==> config.mk <==
export PLATFORM = ihp-sg13g2
export DESIGN_NAME = mem_access_arbiter
export DESIGN_NICKNAME = d
export VERILOG_FILES = /design/src/rtl/mem_access_arbiter.sv
export SDC_FILE = /design/constraint.sdc
export NUM_CORES = 1
export LEC_CHECK = 0
export ABC_AREA = 1
export BUFFER_PORTS_ARGS = -buffer_cell sg13g2_buf_2
export CAP_MARGIN = 20
export CORE_MARGIN = 24
export CORE_UTILIZATION = 33
export CTS_BUF_LIST = sg13g2_buf_2
export DETAILED_ROUTE_END_ITERATION = 8
export GPL_TIMING_DRIVEN = 0
export PLACE_DENSITY = 0.61
export SYNTH_ARGS = -nofsm -noshare
export SYNTH_HDL_FRONTEND = slang
export SYNTH_SLANG_ARGS = --single-unit
==> constraint.sdc <==
create_clock -name clk -period 1.9 [get_ports clk]
set_input_delay 0.095 -clock clk [delete_from_list [all_inputs] [get_ports clk]]
set_output_delay 0.095 -clock clk [all_outputs]
set_load 0.05 [all_outputs]
==> src/rtl/mem_access_arbiter.sv <==
// mem_access_arbiter
//   Arbitrates the single-port 1Kx16 block RAM (1-cycle synchronous read)
//   between the instruction-fetch and data-access requesters. Each requester
//   uses its own req/ack handshake. Every access takes four cycles:
//   IDLE -> ACCESS -> CAPTURE -> RESP.
//   Optional feature macro: MEM_ARB_RR_EN
//     defined   : round-robin arbitration when both requesters ask at once
//     undefined : fixed priority, where data beats fetch on conflict
module mem_access_arbiter #(
  parameter int AW = 10,
  parameter int DW = 16
) (
  input  logic          clk,
  input  logic          reset,
  input  logic          i_req,
  input  logic [AW-1:0] i_addr,
  output logic          i_ack,
  output logic [DW-1:0] i_rdata,
  input  logic          d_req,
  input  logic          d_we,
  input  logic [AW-1:0] d_addr,
  input  logic [DW-1:0] d_wdata,
  output logic          d_ack,
  output logic [DW-1:0] d_rdata,
  output logic          mem_we,
  output logic [AW-1:0] mem_addr,
  output logic [DW-1:0] mem_din,
  input  logic [DW-1:0] mem_dout,
  output logic          busy
);

  typedef enum logic [1:0] {
    IDLE    = 2'd0,
    ACCESS  = 2'd1,
    CAPTURE = 2'd2,
    RESP    = 2'd3
  } state_t;

  typedef enum logic {
    FETCH = 1'b0,
    DATA  = 1'b1
  } owner_t;

  state_t state, state_nxt;
  owner_t grant, winner;
  logic   grant_we;
  logic   any_req;

  assign any_req = i_req | d_req;

`ifdef MEM_ARB_RR_EN
  owner_t last_grant;

  // On conflict, the requester that did not win the previous grant goes next.
  always_comb begin
    winner = FETCH;
    if (i_req && d_req) begin
      winner = (last_grant == FETCH) ? DATA : FETCH;
    end else if (d_req) begin
      winner = DATA;
    end
  end

  // Remember the owner of every grant so that the next conflict can alternate.
  always_ff @(posedge clk or posedge reset) begin
    if (reset) begin
      last_grant <= FETCH;
    end else if (state == IDLE && any_req) begin
      last_grant <= winner;
    end
  end
`else
  // Fixed priority: data wins whenever it is requesting.
  always_comb begin
    winner = FETCH;
    if (d_req) begin
      winner = DATA;
    end
  end
`endif

  // State register.
  always_ff @(posedge clk or posedge reset) begin
    if (reset) begin
      state <= IDLE;
    end else begin
      state <= state_nxt;
    end
  end

  // Next-state logic. Requests are looked at only in IDLE, so a request that
  // is still high during RESP is not treated as a new request.
  always_comb begin
    state_nxt = state;
    case (state)
      IDLE:    if (any_req) state_nxt = ACCESS;
      ACCESS:  state_nxt = CAPTURE;
      CAPTURE: state_nxt = RESP;
      RESP:    state_nxt = IDLE;
      default: state_nxt = IDLE;
    endcase
  end

  // Registered RAM drive, grant latch, read-data capture and ack pulses.
  // The write strobe and the acks default low each cycle, so each one is a
  // single-cycle pulse. The address and write data hold between accesses.
  always_ff @(posedge clk or posedge reset) begin
    if (reset) begin
      grant    <= FETCH;
      grant_we <= 1'b0;
      mem_we   <= 1'b0;
      mem_addr <= '0;
      mem_din  <= '0;
      i_ack    <= 1'b0;
      d_ack    <= 1'b0;
      i_rdata  <= '0;
      d_rdata  <= '0;
    end else begin
      mem_we <= 1'b0;
      i_ack  <= 1'b0;
      d_ack  <= 1'b0;
      case (state)
        IDLE: begin
          if (any_req) begin
            grant <= winner;
            if (winner == DATA) begin
              grant_we <= d_we;
              mem_we   <= d_we;
              mem_addr <= d_addr;
              mem_din  <= d_wdata;
            end else begin
              grant_we <= 1'b0;
              mem_addr <= i_addr;
            end
          end
        end
        CAPTURE: begin
          if (grant == FETCH) begin
            i_rdata <= mem_dout;
            i_ack   <= 1'b1;
          end else begin
            if (!grant_we) begin
              d_rdata <= mem_dout;
            end
            d_ack <= 1'b1;
          end
        end
        default: ;
      endcase
    end
  end

  assign busy = (state != IDLE);

endmodule

# [Word-level counts from Yosys, hierarchy flattened]
# Index checks and enable logic that the tools add are counted.
[op_classes] mux=11 reduce_logical=6 eq_ne=4 n_bitwise=3
[ops] cell="10-bit 2-to-1 mux" count=1
[ops] cell="1-bit 2-to-1 mux" count=8
[ops] cell="2-bit case mux with 4 select lines" count=1
[ops] cell="3-bit AND reduction" count=2
[ops] cell="2-bit == test (second input constant)" count=2
[ops] cell="2-bit AND reduction" count=2
[ops] cell="2-bit by 1-bit == test with 1-bit output (second input constant)" count=1
[ops] cell="2-bit logical NOT" count=1
[ops] cell="2-bit 2-to-1 mux" count=1
[ops] cell="2-bit != test (second input constant)" count=1
[ops] cell="1-bit NOT" count=2
[ops] cell="2-bit nonzero test" count=1
[ops] cell="1-bit OR" count=1
[word_totals] reg_bits=65 inputBits=57 elab_cells=34 out_inout_bits=62

# [Longest topological paths before layout]
# Gate-level depths: netlist of run 1.
[depth] ltp_word=4 mapped_depth=7 depth_no_buf=6

# [Least setup slack after synthesis of run 1]
# OpenSTA, ideal clock, no wires.
[synth_timing] path_type="flip-flop to flip-flop" from="reg state[0]" to="reg mem_addr[0]" synth_period_minus_slack_ps=945 t_arrival_ps=824 n_path_buf=1 required_ps=1779 path_stages_with_launch=8 setup_slack_ps=955 cell_sequence="dfrbpq_1 nor2_1 inv_1 nor2_1 inv_1 buf_2 nand2_1 nand2_1"
[synth_via] elab_chain_cells=2
[synth_rtl] item="start: declaration" line="44" rtl="state_t state, state_nxt;"
[synth_rtl] item="start signal: assignment" line="87" rtl="state <= state_nxt;"
[synth_rtl] item="2-bit logical NOT" line="122" rtl="case (state)"
[synth_rtl] item="2-bit AND reduction (no source line)"
[synth_rtl] item="end signal: assignment" line="129" rtl="mem_addr <= d_addr;"
[synth_rtl] item="end signal: assignment" line="133" rtl="mem_addr <= i_addr;"
[synth_rtl] item="end: declaration" line="26" rtl="output logic [AW-1:0] mem_addr,"
# No other way between the ends.
# A chain may end at the register's enable or synchronous reset.

# [Worst setup path in the final report of run 1]
[layout_timing] from="reg state[1]" to="reg d_rdata[0]"
[layout_via] elab_chain_cells=2
[layout_rtl] item="2-bit == test" line="122"
[layout_rtl] item="3-bit AND reduction (no source line)"
[layout_rtl] item="end signal: assignment" line="143" rtl="d_rdata <= mem_dout;"
[layout_rtl] item="end: declaration" line="24" rtl="output logic [DW-1:0] d_rdata,"
# No other way between the ends.

==> metrics, run 1 <==
Max Transition Viols Final=0; critical path launch point type=register; Setup Fix Bufs, Post-CTS=0; largest net degree at the start of global routing=17; Slew @ Worst Pin=~0.25 ns; Hold WC Path Type=input pin to register; drt first pass iters=4; GP Congestion=around 0.52; overflow left after global routing=0; Slew HR=between 80% and 90%; RSZ-0062 raised after global routing=false; leak pwr=516 nW; Port Buffers=~120; cells after synthesis=306; via count=approximately 2700; row count=32; Flop pwr share=around 50%; commonest non-fill, non-tap cell in the layout=buf_2; status=finished with violations; Hold Violations, Final=0; die area=about 30000 sq um; worst clock skew=between 0.01 and 0.015 ns; clock-pin slew on the worst setup and hold paths=0.06 ns; worst slack after detailed placement=between 0.6 and 0.7 ns; num ports=around 120; vias in the first global route=~2800; failing checks=max-fanout violations; H-tree depth=4; Worst Slack Setup Final=~0.67 ns; register area=between 3000 and 4000 sq um; Total GRT Usage=about 6.2%; post-synth top area cell=dfrbpq_1; Hold Buf Count CTS=47; CTS tree=done; initial antenna violation count=0; Design Area, Final=7400 sq um; Area Overhead vs Synth=46.3%; antenna cells=0; crit-path max FO=8; clock root cell=buf_2; arrival time at the worst endpoint=~1.4 ns; Core Box Area=~15000 sq um; Final ANT Viol Nets=0; # resized after CTS=0; routed length per instance=approximately 25 um; Peak VDD IR=0.0171 V; number of synthesized register bits=65; Die Height=approximately 170 um; Worst-Skew Late Latency=around 0.33 ns; first-pass GRT wire length=around 20000 um; hpwl dp=about 10000 um; Netlist cell types=19; Synth top area share=between 60% and 70%; Nets=579; share of post-route cells with drive strength above 1=~28%; max_cap viols=0; sw power=approximately 0.0022 W; syn_nets=between 300 and 400; dpl cell area=6330 sq um; Starting Density=about a third; top post-synthesis cells by area=dfrbpq_1, nand2_1, o21ai_1, inv_1, nand4_1; Total Routed Length=about 13000 um; Setup CP Type=register to register; setup TNS=0 ns; WP data required=2.11 ns; CP Capture Type=register; Die W=around 170 um; Yosys warnings=1; drt initial violations=about 140; placed insts=roughly 450; Residual DRC=0; sw frac=approximately two fifths; fin crit share=64.9%; Cell Area, Synth=approximately 5100 sq um; P per Cell Area=~800 nW/um^2; register area share after synthesis=a little over three fifths; Multi-input gate area=approximately 1400 sq um; tap cells=0; crit path time final=1.23 ns; fin cells=535; pins over their fanout limit=1; Syn Area/Cell=approximately 17 sq um; Power Total=between 0.005 and 0.006 W; P_int=0.00365 W; Via density=5.01; CTS buffer count=17; Fmax=between 800 and 900 MHz; Clk pwr share=9.2%; most frequent cells in the layout=buf_2, nand2_1, dfrbpq_1; # fillers=897; Comb pwr share=between 40% and 50%; clk buf depth=2; Setup Viol. Count Final=0; CTS sink cnt=65
## synthesized netlist by cell type (all sizes together)
cell and instances:
buf 16, nor3 1, nand3 1, nand2 107, a21oi 1, nand2b 1
o21ai 43, nand4 16, nor2 4, inv 49, dfrbpq 65, nor2b 1
xor2 1
## critical path, cell delays in order, from the launching register on
cell      delay [ns]
dfrbpq_1        0.23
inv_2           0.06
nor2_2          0.07
buf_1           0.20
nand3_1         0.11
buf_4           0.12
buf_8           0.08
buf_1           0.14
nand2_1         0.06
nand2_1         0.06
## final timing paths
check	end	cells after the start	slack, ns	from
max	d_rdata[0]$_DFFE_PP0P_	9	0.67	state[1]$_DFFE_PP0P_
min reg2reg	mem_addr[1]$_DFFE_PP0P_	2	0.29	mem_addr[1]$_DFFE_PP0P_
min	mem_addr[5]$_DFFE_PP0P_	5	0.02	i_addr[5]
max in group asynchronous	d_rdata[11]$_DFFE_PP0P_	6	1.01	reset
max reg2reg	d_rdata[0]$_DFFE_PP0P_	9	0.67	state[1]$_DFFE_PP0P_
min in group asynchronous	mem_din[4]$_DFFE_PP0P_	3	0.12	reset
## power by group through the flow
stage | registers (W) | logic [W] | clock network [W]
6_report | 0.00292 | 0.00243 | 0.000545
5_1_grt | 0.00297 | 0.00263 | 0.000623
4_1_cts | 0.00293 | 0.00246 | 0.000567
3_5_place_dp | 0.00296 | 0.00240 | 0
3_3_place_gp | 0.00295 | 0.00232 | 0
2_1_floorplan | 0.00389 | 0.000628 | 0
## sequential cells by signal, indices dropped and copies added (netlist names)
register and count:
d_ack 1, d_rdata 16, grant 1, grant_we 1, i_ack 1, i_rdata 16, mem_addr 10, mem_din 16
mem_we 1, state 2
## area by class of cell
type	count	share of cell area [%]
Timing Repair Buffer	197	28.5
Sequential cell	65	43.0
Inverter	49	3.63
Clock inverter	15	1.10
Clock buffer	17	2.08
Buffer	16	2.28
Multi-Input combinational cell	176	19.4
## kinds of logic (layout without fill, tap and decap cells)
group	count (synthesis)	count (layout)	share of synthesized area, %
compound gates	44	44	7.89
xor+xnor	1	1	0.287
buf+inv	65	294	8.64
flops	65	65	62.9
simple gates	131	131	20.2
## per-layer routing
layer / part of all wire, % / wire [um] / track usage (%) / vias up
Metal5: 0.089 / 12 / 0 / -
Metal4: 1.9 / 250 / 0.123 / 3
Metal3: 44 / 5880 / 9.89 / 47
Metal2: 54 / 7290 / 15.5 / 1185
Metal1: - / - / - / 1446
## through the flow
step | util, % | hold WS, ns
2_1_floorplan | - | 0.193
3_3_place_gp | 41.1 | 0.264
3_5_place_dp | 42.4 | 0.266
4_1_cts | 49.2 | 0.00149
5_1_grt | 49.6 | 0.0207
6_report | 49.6 | 0.0168
No activity file was read; power rests on OpenSTA's default activity.
==> run 2, diff against run 1 <==
==> constraint.sdc (replaced) <==
create_clock -name clk -period 1.2 [get_ports clk]
set_input_delay 0.06 -clock clk [delete_from_list [all_inputs] [get_ports clk]]
set_output_delay 0.06 -clock clk [all_outputs]
set_load 0.05 [all_outputs]
==> run 2 against run 1 <==
The run still ends with max-fanout violations unresolved. Sequential cell count unchanged. Clock power up 54%. Non-clock buffer count up 4. Count of clock-buffer cells in the layout unchanged. Routed wire length up 1.8%. Via count up 0.30%. Combinational power up 61%. Critical path depth unchanged. Register-to-register slack worse by 0.56 ns. Utilization up 0.62 points. Worst setup slack worse by 0.65 ns. Largest cell class unchanged. Largest power group unchanged.
==> metrics, run 2 (same netlist as run 1, synthesis figures left out) <==
largest net degree at the start of global routing=17; Design Area, Final=roughly 7500 sq um; Max Transition Viols Final=0; share of post-route cells with drive strength above 1=approximately 30%; tap cells=0; critical path launch point type=input pin; Setup Fix Bufs, Post-CTS=0; final core utilization=around 50%; clock root cell=buf_2; first-pass GRT wire length=a little over 20000 um; H-tree depth=4; GP Congestion=between 0.5 and 0.6; Largest regs=d_rdata x16, i_rdata x16, mem_din x16; clock-pin slew on the worst setup and hold paths=roughly 0.060 ns; Die Height=about 170 um; Setup CP Type=input pin to register; Slew @ Worst Pin=about 0.24 ns; CP Capture Type=register; Starting Density=around 34%; drt initial violations=between 150 and 200; Comb pwr share=a little over two fifths; cells on worst reg2reg path=9; CTS buffer count=17; Total Routed Length=13700 um; die area=about 30000 sq um; Residual DRC=0; vias in the first global route=between 2000 and 3000; overflow left after global routing=0; initial antenna violation count=0; max_cap viols=0; CTS tree=done; fin crit share=98.5%; Hold WC Path Type=input pin to async pin; Setup Viol. Count Final=0; via count=roughly 2700; crit path time final=~1.2 ns; Peak VDD IR=around 0.027 V; Core Box Area=14900 sq um; failing checks=max-fanout violations; worst clock skew=between 0.01 and 0.015 ns; P per Cell Area=between 1000 and 1500 nW/um^2; Final ANT Viol Nets=0; Flop pwr share=around half; WP data required=~1.4 ns; Hold Violations, Final=0; crit-path max FO=8; sw frac=about two fifths; Worst-Skew Late Latency=0.33 ns; most frequent cells in the layout=buf_2, nand2_1, dfrbpq_1; num ports=approximately 120; hold slack=approximately 0.076 ns; CTS sink cnt=65; leak pwr=516 nW; commonest non-fill, non-tap cell in the layout=buf_2; drt first pass iters=4; R2R Path Start=state[1]$_DFFE_PP0P_; hpwl dp=approximately 10000 um; sw power=between 0.003 and 0.004 W; dpl cell area=roughly 6300 sq um; Total GRT Usage=roughly 6.4%; Clk pwr share=about 9.0%; antenna cells=0; Die W=172 um; Via density=between 4 and 5; Area Overhead vs Synth=48.1%; RR Endpoint=d_rdata[5]$_DFFE_PP0P_; R2R Setup Slk=approximately 0.11 ns; pins over their fanout limit=1; Slew HR=90.3%; Port Buffers=approximately 120; Fmax=~850 MHz; status=finished with violations; Power Total=0.00940 W; P_int=about 0.0058 W; arrival time at the worst endpoint=1.39 ns; routed length per instance=around 25 um; clk buf depth=2; row count=32; Nets=between 500 and 600
==> run 2: critical path: stages <==
cell           delay (ns)
dlygate4sd3_1        0.35
buf_2                0.09
buf_1                0.10
buf_2                0.15
nand2_1              0.08
o21ai_1              0.06
dlygate4sd3_1        0.41
nand2_1              0.05
nand2_1              0.04
==> run 2: layer usage <==
metal   vias up  GRT usage [%]  wire length (um)
Metal2     1162           16.6              7350
Metal1     1453              -                 -
Metal3       72           9.89              5880
Metal4        2              0               435
Metal5        -              0                14
==> run 2: final cells by class <==
type | instances | area (sq um)
fillers | 865 | 7430
repair buffers | 201 | 2190
plain buffers | 16 | 169
clock inverters | 15 | 81.6
clock buffers | 17 | 154
multi-input cells | 176 | 1440
inverters | 49 | 270
flip-flops and latches | 65 | 3180
==> run 2: worst max path at each step <==
stage / startpoint / endpoint / slack, ns / cells after the start
6_report: d_req / mem_addr[5]$_DFFE_PP0P_ / 0.02 / 9
2_1_floorplan: state[0]$_DFFE_PP0P_ / mem_addr[0]$_DFFE_PP0P_ / 0.25 / 7
4_1_cts: d_req / mem_addr[3]$_DFFE_PP0P_ / 0.02 / 9
3_3_place_gp: reset / i_rdata[4]$_DFFE_PP0P_ / 0.05 / 2
5_1_grt: d_req / mem_addr[5]$_DFFE_PP0P_ / -0.03 / 9
3_5_place_dp: state[1]$_DFFE_PP0P_ / i_rdata[12]$_DFFE_PP0P_ / -0.03 / 7
==> run 2: power groups by stage <==
stage	logic [W]	registers [W]	clock network, W
floorplan	0.000995	0.00616	0
global placement	0.00367	0.00467	0
detailed placement	0.00381	0.00469	0
CTS	0.00393	0.00465	0.000896
global route	0.00423	0.00472	0.000982
finish	0.00392	0.00464	0.000842
==> run 2: what timing repair did <==
| action | CTS | global route |
|---|---|---|
| resized for setup | 1 | 10 |
| setup endpoints to repair | 22 | 41 |
| hold buffers | 55 | 0 |
| hold endpoints to repair | 61 | 0 |
==> run 2: per-stage QoR <==
step                      std cells  setup TNS, ns  setup slack, ns
after floorplan                 306              0            0.255
after global placement          424              0           0.0545
after detailed placement        452         -0.187          -0.0251
after CTS                       539              0           0.0242
after global routing            539        -0.0265          -0.0265
final                           539              0           0.0178
